$ cat config.mk
export PLATFORM = asap7
export DESIGN_NAME = jtcop_trackball4701
export DESIGN_NICKNAME = d
export VERILOG_FILES = /design/src/rtl/jtcop_trackball4701.sv
export SDC_FILE = /design/constraint.sdc
export NUM_CORES = 1
export LEC_CHECK = 0
export BUFFER_PORTS_ARGS = -buffer_cell BUFx3_ASAP7_75t_R
export CAP_MARGIN = 5
export CORE_MARGIN = 2.5
export CORE_UTILIZATION = 40
export CORNER = WC
export CTS_BUF_LIST = BUFx4_ASAP7_75t_R BUFx8_ASAP7_75t_R
export CTS_CLUSTER_SIZE = 24
export DETAILED_ROUTE_END_ITERATION = 7
export GPL_ROUTABILITY_DRIVEN = 1
export SYNTH_ARGS = -nofsm -noshare
export SYNTH_HDL_FRONTEND = slang
export SYNTH_SLANG_ARGS = --single-unit
$ cat constraint.sdc
# times in ps, capacitances in fF
create_clock -name clk -period 750 [get_ports clk]
set_input_delay 37.5 -clock clk [delete_from_list [all_inputs] [get_ports clk]]
set_output_delay 37.5 -clock clk [all_outputs]
set_load 1 [all_outputs]
$ cat src/rtl/jtcop_trackball4701.sv
// uPD4701-style two-axis counter driven by digital inc/dec requests.
// Counts advance once every LINEDIV horizontal-blank falling edges.
// Reads take a snapshot on cs rising and return it one byte at a time.
module jtcop_trackball4701 #(
    parameter int CW      = 12,
    parameter int LINEDIV = 4
) (
    input  logic       clk,
    input  logic       rst,
    input  logic       LHBL,
    input  logic [1:0] inc,
    input  logic [1:0] dec,
    input  logic [2:0] btn,
    input  logic       x_rst,
    input  logic       y_rst,
    input  logic       cs,
    input  logic       xn_y,
    input  logic       uln,
    output logic       cfn,
    output logic       sfn,
    output logic [7:0] dout
);

    localparam int            PW    = (LINEDIV > 1) ? $clog2(LINEDIV) : 1;
    localparam logic [PW-1:0] PLAST = PW'(LINEDIV - 1);

    logic          r_lhbl_l;
    logic [PW-1:0] r_pre;
    logic [CW-1:0] r_cntx;
    logic [CW-1:0] r_cnty;
    logic [CW-1:0] r_snapx;
    logic [CW-1:0] r_snapy;
    logic          r_cs_l;
    logic          r_cfn;
    logic          r_sfn;
    logic [7:0]    r_dout;

    logic          w_tick;
    logic          w_step;
    logic          w_upx;
    logic          w_dnx;
    logic          w_upy;
    logic          w_dny;
    logic          w_chg;
    logic          w_cs_rise;
    logic          w_cs_fall;
    logic [CW-1:0] w_snap;
    logic [7:0]    w_byte;

    assign w_tick    = r_lhbl_l & ~LHBL;
    assign w_step    = w_tick & (r_pre == PLAST);

    assign w_upx     = w_step &  inc[0] & ~dec[0];
    assign w_dnx     = w_step &  dec[0] & ~inc[0];
    assign w_upy     = w_step &  inc[1] & ~dec[1];
    assign w_dny     = w_step &  dec[1] & ~inc[1];

    // a step overridden by its axis clear does not count as a change
    assign w_chg     = ((w_upx | w_dnx) & ~x_rst) | ((w_upy | w_dny) & ~y_rst);

    assign w_cs_rise = cs & ~r_cs_l;
    assign w_cs_fall = ~cs & r_cs_l;

    assign w_snap    = xn_y ? r_snapy : r_snapx;
    assign w_byte    = uln ? {{(16-CW){1'b0}}, w_snap[CW-1:8]} : w_snap[7:0];

    assign cfn       = r_cfn;
    assign sfn       = r_sfn;
    assign dout      = r_dout;

    // line tick detection and step prescaler
    always_ff @(posedge clk or posedge rst) begin
        if (rst) begin
            r_lhbl_l <= 1'b1;
            r_pre    <= '0;
        end else begin
            r_lhbl_l <= LHBL;
            if (w_tick) r_pre <= (r_pre == PLAST) ? '0 : r_pre + PW'(1);
        end
    end

    // X axis counter, clear strobe wins over a step
    always_ff @(posedge clk or posedge rst) begin
        if (rst)        r_cntx <= '0;
        else if (x_rst) r_cntx <= '0;
        else if (w_upx) r_cntx <= r_cntx + CW'(1);
        else if (w_dnx) r_cntx <= r_cntx - CW'(1);
    end

    // Y axis counter, clear strobe wins over a step
    always_ff @(posedge clk or posedge rst) begin
        if (rst)        r_cnty <= '0;
        else if (y_rst) r_cnty <= '0;
        else if (w_upy) r_cnty <= r_cnty + CW'(1);
        else if (w_dny) r_cnty <= r_cnty - CW'(1);
    end

    // snapshot on cs rise (pre-step values) and registered byte readout
    always_ff @(posedge clk or posedge rst) begin
        if (rst) begin
            r_cs_l  <= 1'b0;
            r_snapx <= '0;
            r_snapy <= '0;
            r_dout  <= '0;
        end else begin
            r_cs_l <= cs;
            if (w_cs_rise) begin
                r_snapx <= r_cntx;
                r_snapy <= r_cnty;
            end
            if (cs) r_dout <= w_byte;
        end
    end

    // counter-changed flag and switch flag
    always_ff @(posedge clk or posedge rst) begin
        if (rst) begin
            r_cfn <= 1'b1;
            r_sfn <= 1'b1;
        end else begin
            if (w_chg)          r_cfn <= 1'b0;
            else if (w_cs_fall) r_cfn <= 1'b1;
            r_sfn <= ~|btn;
        end
    end

endmodule

==> results of run 1 <==
[per-stage QoR]
| stage | area [µm²] | setup slack [ps] |
|---|---|---|
| after floorplan | 56.8 | 156 |
| after global placement | 60.1 | 121 |
| after detailed placement | 60.1 | 112 |
| after CTS | 62.7 | 108 |
| after global routing | 62.7 | 81.4 |
| final | 62.7 | 103 |
[synth_stat cells, types with 3 or more instances]
cell type	n
AO21x1	25
XNOR2x2	12
AND2x2	21
DFFASRHQNx1	62
OR3x1	15
INVx1	41
XOR2x2	5
AND3x1	22
OR2x2	5
BUFx2	18
AND5x1	3
OR5x1	7
OAI21x1	6
AOI21x1	15
OA21x2	25
OR4x1	15
NOR2x1	15
AND4x1	12
OAI22x1	8
NAND2x1	27
[worst max-delay path, delay by kind of cell, from the launching register on]
kind / cells / cell delay [ps]
flops: 1 / 101
xor+xnor: 1 / 41
fa+ha+maj: 1 / 64
compound gates: 1 / 34
simple gates: 5 / 297
buf+inv: 2 / 78
[cell type report]
| type | instances | area share (%) |
|---|---|---|
| tie | 62 | 4.32 |
| sequential | 62 | 37.5 |
| inverter | 43 | 3.14 |
| tap | 84 | 3.91 |
| timing repair buffer | 40 | 5.21 |
| multi-input combinational | 257 | 43.4 |
| clock inverter | 1 | 0.0930 |
| clock buffer | 14 | 2.51 |
[where the power goes]
part | internal [mW] | switching (mW)
combinational | 0.0334 | 0.0287
clock | 0.0296 | 0.0252
sequential | 0.0694 | 0.0102
[flip-flops by register name, indices dropped and copies added, names as in the netlist]
name	flops
r_snapx	12
r_snapy	12
sfn	1
r_pre	2
r_cs_l	1
r_cnty	12
r_cntx	12
r_lhbl_l	1
dout	8
cfn	1
[kinds of logic (layout without fill, tap and decap cells)]
group,after synthesis,count (layout),synth area share [%]
xor+xnor,19,19,5.68
flops,62,62,43.4
buf+inv,62,98,6.28
simple gates,146,146,25.3
other cells,1,62,0.0808
fa+ha+maj,2,2,0.754
compound gates,90,90,18.5
[worst max path at each step]
stage / cells past startpoint / slack, ps / endpoint
after global placement: 9 / 121 / r_cnty[10]
after CTS: 10 / 108 / r_cnty[8]
final: 10 / 103 / r_cntx[10]
after floorplan: 10 / 156 / r_cntx[10]
after detailed placement: 10 / 112 / r_cnty[8]
after global routing: 10 / 81 / r_cntx[10]
[timing repair]
| action | 4_1_cts | 5_1_grt |
|---|---|---|
| endpoints found under the setup margin | 0 | 0 |
| hold buffers | 13 | 0 |
| hold endpoints to repair | 56 | 0 |
[layer usage]
metal | wire length, µm | share of wire (%) | vias up
M1 | - | - | 1438
M2 | 442 | 42 | 2153
M3 | 508 | 48 | 192
M4 | 79 | 7.5 | 28
M5 | 28 | 2.6 | 0
M6 | 0 | 0 | 0
M7 | 0 | 0 | -
[layout by cell type, fill, tap and decap left out, types with 2 or more instances in the layout]
cell type    instances
AND2x2              21
OR4x1               15
OA211x2              2
XNOR2x2             12
NAND2x1             27
AO32x1               2
OAI22x1              8
OR2x2                5
OR3x1               15
OR5x1                7
BUFx8                2
AO22x1               2
INVx2                2
AND5x1               3
TIEHIx1             62
AOI21x1             15
BUFx4               12
XNOR2x1              2
AO21x1              25
AOI211x1             2
OA21x2              25
BUFx3               24
BUFx2               16
DFFASRHQNx1         62
AND4x1              12
AND3x1              22
INVx1               40
OAI21x1              6
NOR2x1              15
XOR2x2               5
NAND3x1              2
FAx1                 2
==> reports/qor.csv, run 1 <==
metric,value,unit
place_inst,535,
slowest_delay,101,ps
worstPathArrival,706,ps
power_density,3140,nW/µm²
power,0.197,mW
yosys.area.top_type,DFFASRHQNx1,
rows,42,
fp.dieArea,277,µm²
hold_slack,6.83,ps
cp_max_fo,11,
drtIter0Drc,129,
nets,492,
antenna_left,0,
min_path_type,in2reg,
setup.worst_path.start,r_pre[0],
cpMostUsedCell,OR4x1,
cts.sinks,62,
maxCapViolCount,0,
use_m4,1.43,%
vdd_ir_drop_max,0.000990,V
fin_crit_sh,86.2,%
coreArea,131,µm²
root_buffer,BUFx4,
grtUsagem3,9.10,%
synth_top_cell_area_share,43.4,%
slowest_stage,DFFASRHQNx1,
grt_pass1_wl,1710,µm
clk_pin_slew,28,ps
outcome,finished clean,
clk_latency,89,ps
synth_ff_type,DFFASRHQNx1,
antenna_cells,0,
fin_util,47.9,%
finClkSkew,5.58,ps
dp_hpwl,776,µm
cts.htree.levels,3,
rsz0062_at_grt,no,
cts_made_buffers,9,
syn_area,54.1,µm²
r2r_slack,103,ps
timing.hold.worst.start,cs,
cts_tree,built,
critPathCaptureType,flip-flop,
drc,0,
die_w,16.6,µm
p_leak,628,nW
post_cts_resized,0,
drtPass1Iterations,3,
synthArstFlopShare,100,%
hold_path_depth,2,
slew_headroom,20.5,%
drt_wl_total,1060,µm
area_growth,15.9,%
initial_core_util,41.3,%
clockBufferDepth,2,
place.gp.congestion,0.560,
grt.overflow.total,0,
num_vias,3811,
wl_per_cell,1.88,µm
setup_viol,0,
grt_max_degree,44,
fmax,1550,MHz
regToRegStartpoint,r_pre[0],
post-cts-setup-buffers,0,
io_pins,25,
maxSlewViolCount,0,
crit_chain,OR4x1 > OR3x2 > INVx4 > FAx1 > INVx1 > OR4x1 > OR4x1 > AO21x1 > XNOR2x2 > NOR2x1,
netlist_top_cells_area,"DFFASRHQNx1 (43%), OA21x2 (4.7%), NAND2x1 (4.4%)",
die_y,16.6,µm
worstReg2RegEnd,r_cntx[10],
ys_types,36,
min_period,647,ps
drive_gt1_share,27.8,%
regArea,23.5,µm²
cp-start-kind,flip-flop,
final_cells,563,
worst_slew_pin_slew,255,ps
worstSetupPathType,reg2reg,
min_to,r_cs_l,
post_drt_via_cell_ratio,6.77,
tns,0,ps
syn_inst,382,
use_m2,10.9,%
synth-seq-area-share,43.4,%
reg2reg_depth,10,
grt_pass1_vias,3411,
synth_seq_cells,62,
busiest_layer,M2,
multi_input_area,27.2,µm²
grt_usage,4.74,%
syn_area_per_cell,0.142,µm²
hold_violations,0,
io_buffers,24,
crit_required,809,ps
ys_warn_count,1,
nFillCells,701,
No activity file was read; power rests on OpenSTA's default activity.
==> run 2: changes to the inputs <==
CORE_ASPECT_RATIO = 2   (was default)
clock period = 580 ps   (was 750 ps; I/O delays follow)
==> run 2 against run 1 <==
Effect of this change:
- first-iteration DRC count down 24%
- hold slack worse by 1.6 ps
- global-route usage up 0.25 points
- sequential cell count unchanged
- maximum frequency up 14%
- largest power group unchanged
- highest routed layer unchanged
==> reports/qor.csv, run 2 (synthesized netlist as in run 1, its figures left out) <==
metric,value,unit
outcome,finished clean,
rsz0062_at_grt,yes,
hold_slack,5.27,ps
drt_wl_total,1170,µm
regToRegStartpoint,r_pre[0],
slowest_delay,95,ps
clockBufferDepth,2,
fin_util,49.4,%
die_y,21.5,µm
placed_area,62.4,µm²
slew_headroom,29.1,%
setup_viol,0,
dr_wl_m3,672,µm
drtPass1Iterations,4,
rows,60,
fmax,1760,MHz
worstReg2RegEnd,r_cnty[10],
cts_tree,built,
drc,0,
cpMostUsedCell,OR4x1,
tns,0,ps
seqPwrFrac,38.8,%
finClkSkew,5.43,ps
cts.sinks,62,
antenna_cells,0,
clk_pin_slew,32,ps
critPathCaptureType,flip-flop,
cts.htree.levels,3,
drive_gt1_share,30.7,%
root_buffer,BUFx4,
place_ws,14.1,ps
io_pins,25,
worst_slew_pin_slew,227,ps
final_cell_mix,"DFFASRHQNx1 (62), TIEHIx1 (62), INVx1 (40), BUFx2 (35), NAND2x1 (27)",
dp_hpwl,900,µm
post_drt_via_cell_ratio,6.19,
power_density,3990,nW/µm²
setup.worst_path.start,r_pre[0],
grt_pass1_vias,3702,
antenna_left,0,
wl_m2,386,µm
p_leak,657,nW
crit_chain,OR4x1 > OR3x1 > INVx2 > FAx1 > OR4x1 > OR4x1 > AO21x1 > XOR2x2 > AND2x2,
initial_core_util,41.0,%
internal_power,0.172,mW
nets,512,
grt_usage,4.99,%
hold_violations,0,
grt_max_degree,47,
wl_per_cell,1.89,µm
vdd_ir_drop_max,0.00114,V
worstPathArrival,630,ps
worstSetupPathType,reg2reg,
slowest_stage,DFFASRHQNx1,
r2r_slack,12,ps
maxSlewViolCount,0,
cp_max_fo,4,
crit_required,642,ps
clk_latency,90,ps
fp.dieArea,284,µm²
coreArea,132,µm²
fin_crit_sh,98.0,%
cts_made_buffers,9,
io_buffers,24,
finalWorstSetupSlack,11.6,ps
finalInstanceArea,65.3,µm²
maxCapViolCount,0,
die_w,13.2,µm
min_period,568,ps
reg2reg_depth,9,
grt_pass1_wl,1840,µm
p_sw,0.0879,mW
cp-start-kind,flip-flop,
area_growth,20.6,%
switching_share,33.7,%
grt.overflow.total,0,
drtIter0Drc,98,
min_path_type,in2async,
m4_wirelength,68,µm
num_vias,3834,
clockPowerShare,28.0,%
place.gp.congestion,0.540,
combPwrFrac,33.3,%
## run 2: cell count changes in the layout (fill, tap and decap cells not counted)
cell,change
BUFx4,-3
INVx3,+1
BUFx3,+1
BUFx8,+1
BUFx2,+19
INVx4,+1
## run 2: how the worst max path moves through the flow
stage                       to  slack [ps]  depth (start not counted)
finish              r_cnty[10]          12                          9
floorplan           r_cntx[10]         -12                         10
global route        r_cnty[10]          -1                         10
CTS                 r_cnty[10]          10                          9
global placement     r_cnty[8]          26                         10
detailed placement  r_cnty[10]          14                          9
## run 2: worst max-delay path, delay by kind of cell, from the launching register on
kind	cells	cell delay, ps
flip-flops	1	95
XOR/XNOR	1	50
AND/OR/NAND/NOR	5	294
adder cells (fa/ha/maj)	1	43
AO/OA/AOI/OAI	1	37
buffers and inverters	1	21
## run 2: layout make-up
cell class | count | area [µm²]
multi-input cells | 257 | 27.2
tie cells | 62 | 2.71
clock buffers | 12 | 1.44
inverters | 43 | 1.97
well taps | 120 | 3.50
flip-flops and latches | 62 | 23.5
clock inverters | 3 | 0.219
repair buffers | 60 | 4.74
fillers | 743 | 66.8
## run 2: through the flow
stage,power (mW),instances
after floorplan,0.172,443
after global placement,0.186,587
after detailed placement,0.187,587
after CTS,0.261,615
after global routing,0.270,619
final,0.261,619
## run 2: power groups by stage
| stage | Sequential [mW] | Combinational [mW] | Clock, mW |
|---|---|---|---|
| after CTS | 0.101 | 0.0853 | 0.0741 |
| after global routing | 0.102 | 0.0911 | 0.0773 |
| after global placement | 0.103 | 0.0833 | 0 |
| final | 0.101 | 0.0867 | 0.0729 |
| after detailed placement | 0.103 | 0.0839 | 0 |
| after floorplan | 0.100 | 0.0716 | 0 |
## run 2: repair_timing
| action | CTS | global route |
|---|---|---|
| endpoints found under the hold margin | 59 | 0 |
| setup buffers | 0 | 4 |
| gates resized for setup | 0 | 0 |
| hold buffers | 13 | 0 |
| endpoints found under the setup margin | 0 | 2 |
## run 2: routing by layer
| layer | global-route usage (%) | vias up | share of wire (%) |
|---|---|---|---|
| M1 | - | 1478 | - |
| M2 | 8.93 | 2171 | 33 |
| M3 | 11.9 | 159 | 58 |
| M4 | 1.43 | 26 | 5.8 |
| M5 | 1.69 | 0 | 3.3 |
| M6 | 0 | 0 | 0 |
| M7 | 0 | - | 0 |
==> run 3: changes to the inputs <==
PLACE_DENSITY = 0.64   (was default)
==> run 3 against run 2 <==
Effect of this change:
- the flow now finishes with violations (hold timing)
- via count is 2.3% higher
- register-to-register slack hardly changed
- count of clock-buffer cells in the layout is 2 lower
- combinational power hardly changed
- first-iteration DRC count is 3.1% higher
- worst setup slack better by 0.55 ps
- utilization is 0.25 points lower
- global-route usage hardly changed
- largest power group unchanged
- critical path depth is 1 higher
- die area stayed put
- sequential power hardly changed
==> reports/qor.csv, run 3 (synthesized netlist as in run 1, its figures left out) <==
metric,value,unit
fp.dieArea,284,µm²
clk_latency,92,ps
rsz0062_at_grt,no,
drc,0,
grt.overflow.total,0,
fin_crit_sh,97.9,%
nets,510,
regToRegStartpoint,r_pre[1],
cts.sinks,62,
hold_violations,2,
post_cts_resized,0,
drtPass1Iterations,3,
critPathCaptureType,flip-flop,
crit_required,643,ps
slowest_stage,DFFASRHQNx1,
worstSetupPathType,reg2reg,
post_drt_via_cell_ratio,6.35,
drive_gt1_share,30.5,%
finalWorstSetupSlack,12.2,ps
slowest_delay,95,ps
violations,hold timing,
antenna_cells,0,
place.gp.congestion,0.546,
drtIter0Drc,101,
grt_max_degree,41,
cp-start-kind,flip-flop,
drt_wl_total,1160,µm
die_w,13.2,µm
fin_util,49.2,%
rows,60,
antenna_left,0,
tns,0,ps
power_density,3880,nW/µm²
cts_tree,built,
slew_headroom,35.9,%
root_buffer,BUFx4,
io_buffers,24,
min_path_type,in2async,
r2r_slack,12,ps
worstPathArrival,631,ps
reg2reg_depth,10,
worst_slew_pin_slew,205,ps
crit_chain,OR4x1 > OR3x1 > INVx2 > FAx1 > INVx1 > OR3x1 > OR5x1 > AO21x1 > XOR2x2 > AND2x2,
worstReg2RegEnd,r_cnty[8],
num_vias,3922,
grt_usage,4.96,%
maxCapViolCount,0,
io_pins,25,
cts.htree.levels,3,
coreArea,132,µm²
setup_viol,0,
maxSlewViolCount,0,
fmax,1760,MHz
power,0.252,mW
p_leak,651,nW
clk_pin_slew,32,ps
finClkSkew,6.87,ps
min_period,568,ps
hold_slack,-3.98,ps
dp_hpwl,897,µm
grt_pass1_vias,3709,
die_y,21.5,µm
cp_max_fo,4,
outcome,finished with violations,
grt_pass1_wl,1840,µm
final_cell_mix,"DFFASRHQNx1 (62), TIEHIx1 (62), INVx1 (40), BUFx2 (33), NAND2x1 (27)",
wl_per_cell,1.87,µm
initial_core_util,41.0,%
clockBufferDepth,2,
place_ws,12.2,ps
area_growth,20.0,%
vdd_ir_drop_max,0.00106,V
cts_made_buffers,9,
cpMostUsedCell,OR3x1,
-- run 3: final cells by class --
type | count | area (µm²)
Fill cell | 694 | 67.2
Multi-Input combinational cell | 257 | 27.2
Sequential cell | 62 | 23.5
Timing Repair Buffer | 58 | 4.59
Tap cell | 120 | 3.50
Tie cell | 62 | 2.71
Inverter | 43 | 1.97
Clock buffer | 10 | 1.02
Clock inverter | 6 | 0.452
-- run 3: worst max-delay path by stage --
stage,start,endpoint,slack [ps]
2_1_floorplan,r_pre[0],r_cntx[10],-12
3_3_place_gp,r_pre[1],r_cnty[10],24
3_5_place_dp,r_pre[1],r_cnty[8],12
4_1_cts,r_pre[1],r_cnty[8],7
5_1_grt,r_pre[1],r_cnty[8],0.1
6_report,r_pre[1],r_cnty[8],12
-- run 3: power by group --
part           switching, mW  internal, mW  total (mW)
Combinational         0.0411        0.0448      0.0864
Clock                 0.0377        0.0275      0.0652
Sequential            0.0108        0.0897       0.101
-- run 3: worst max-delay path, delay by kind of cell (launching register included) --
kind,cells,cell delay [ps]
compound gates,1,36
simple gates,5,246
xor+xnor,1,49
flops,1,95
fa+ha+maj,1,50
buf+inv,2,62
-- run 3: per-stage QoR --
| stage | cells | area, µm² |
|---|---|---|
| floorplan | 443 | 56.8 |
| global placement | 588 | 62.4 |
| detailed placement | 588 | 62.4 |
| CTS | 617 | 64.9 |
| global route | 618 | 64.9 |
| finish | 618 | 64.9 |
-- run 3: what timing repair did --
action | CTS | global route
hold buffers | 13 | 0
endpoints found under the hold margin | 53 | 0
setup buffers | 0 | 1
endpoints found under the setup margin | 0 | 2
-- run 3: per-layer routing --
| metal | global-route usage, % | up-vias | routed length, µm |
|---|---|---|---|
| M3 | 11.7 | 207 | 661 |
| M6 | 0 | 0 | 0 |
| M5 | 1.93 | 0 | 42 |
| M4 | 1.38 | 35 | 77 |
| M7 | 0 | - | 0 |
| M1 | - | 1475 | - |
| M2 | 8.79 | 2205 | 375 |
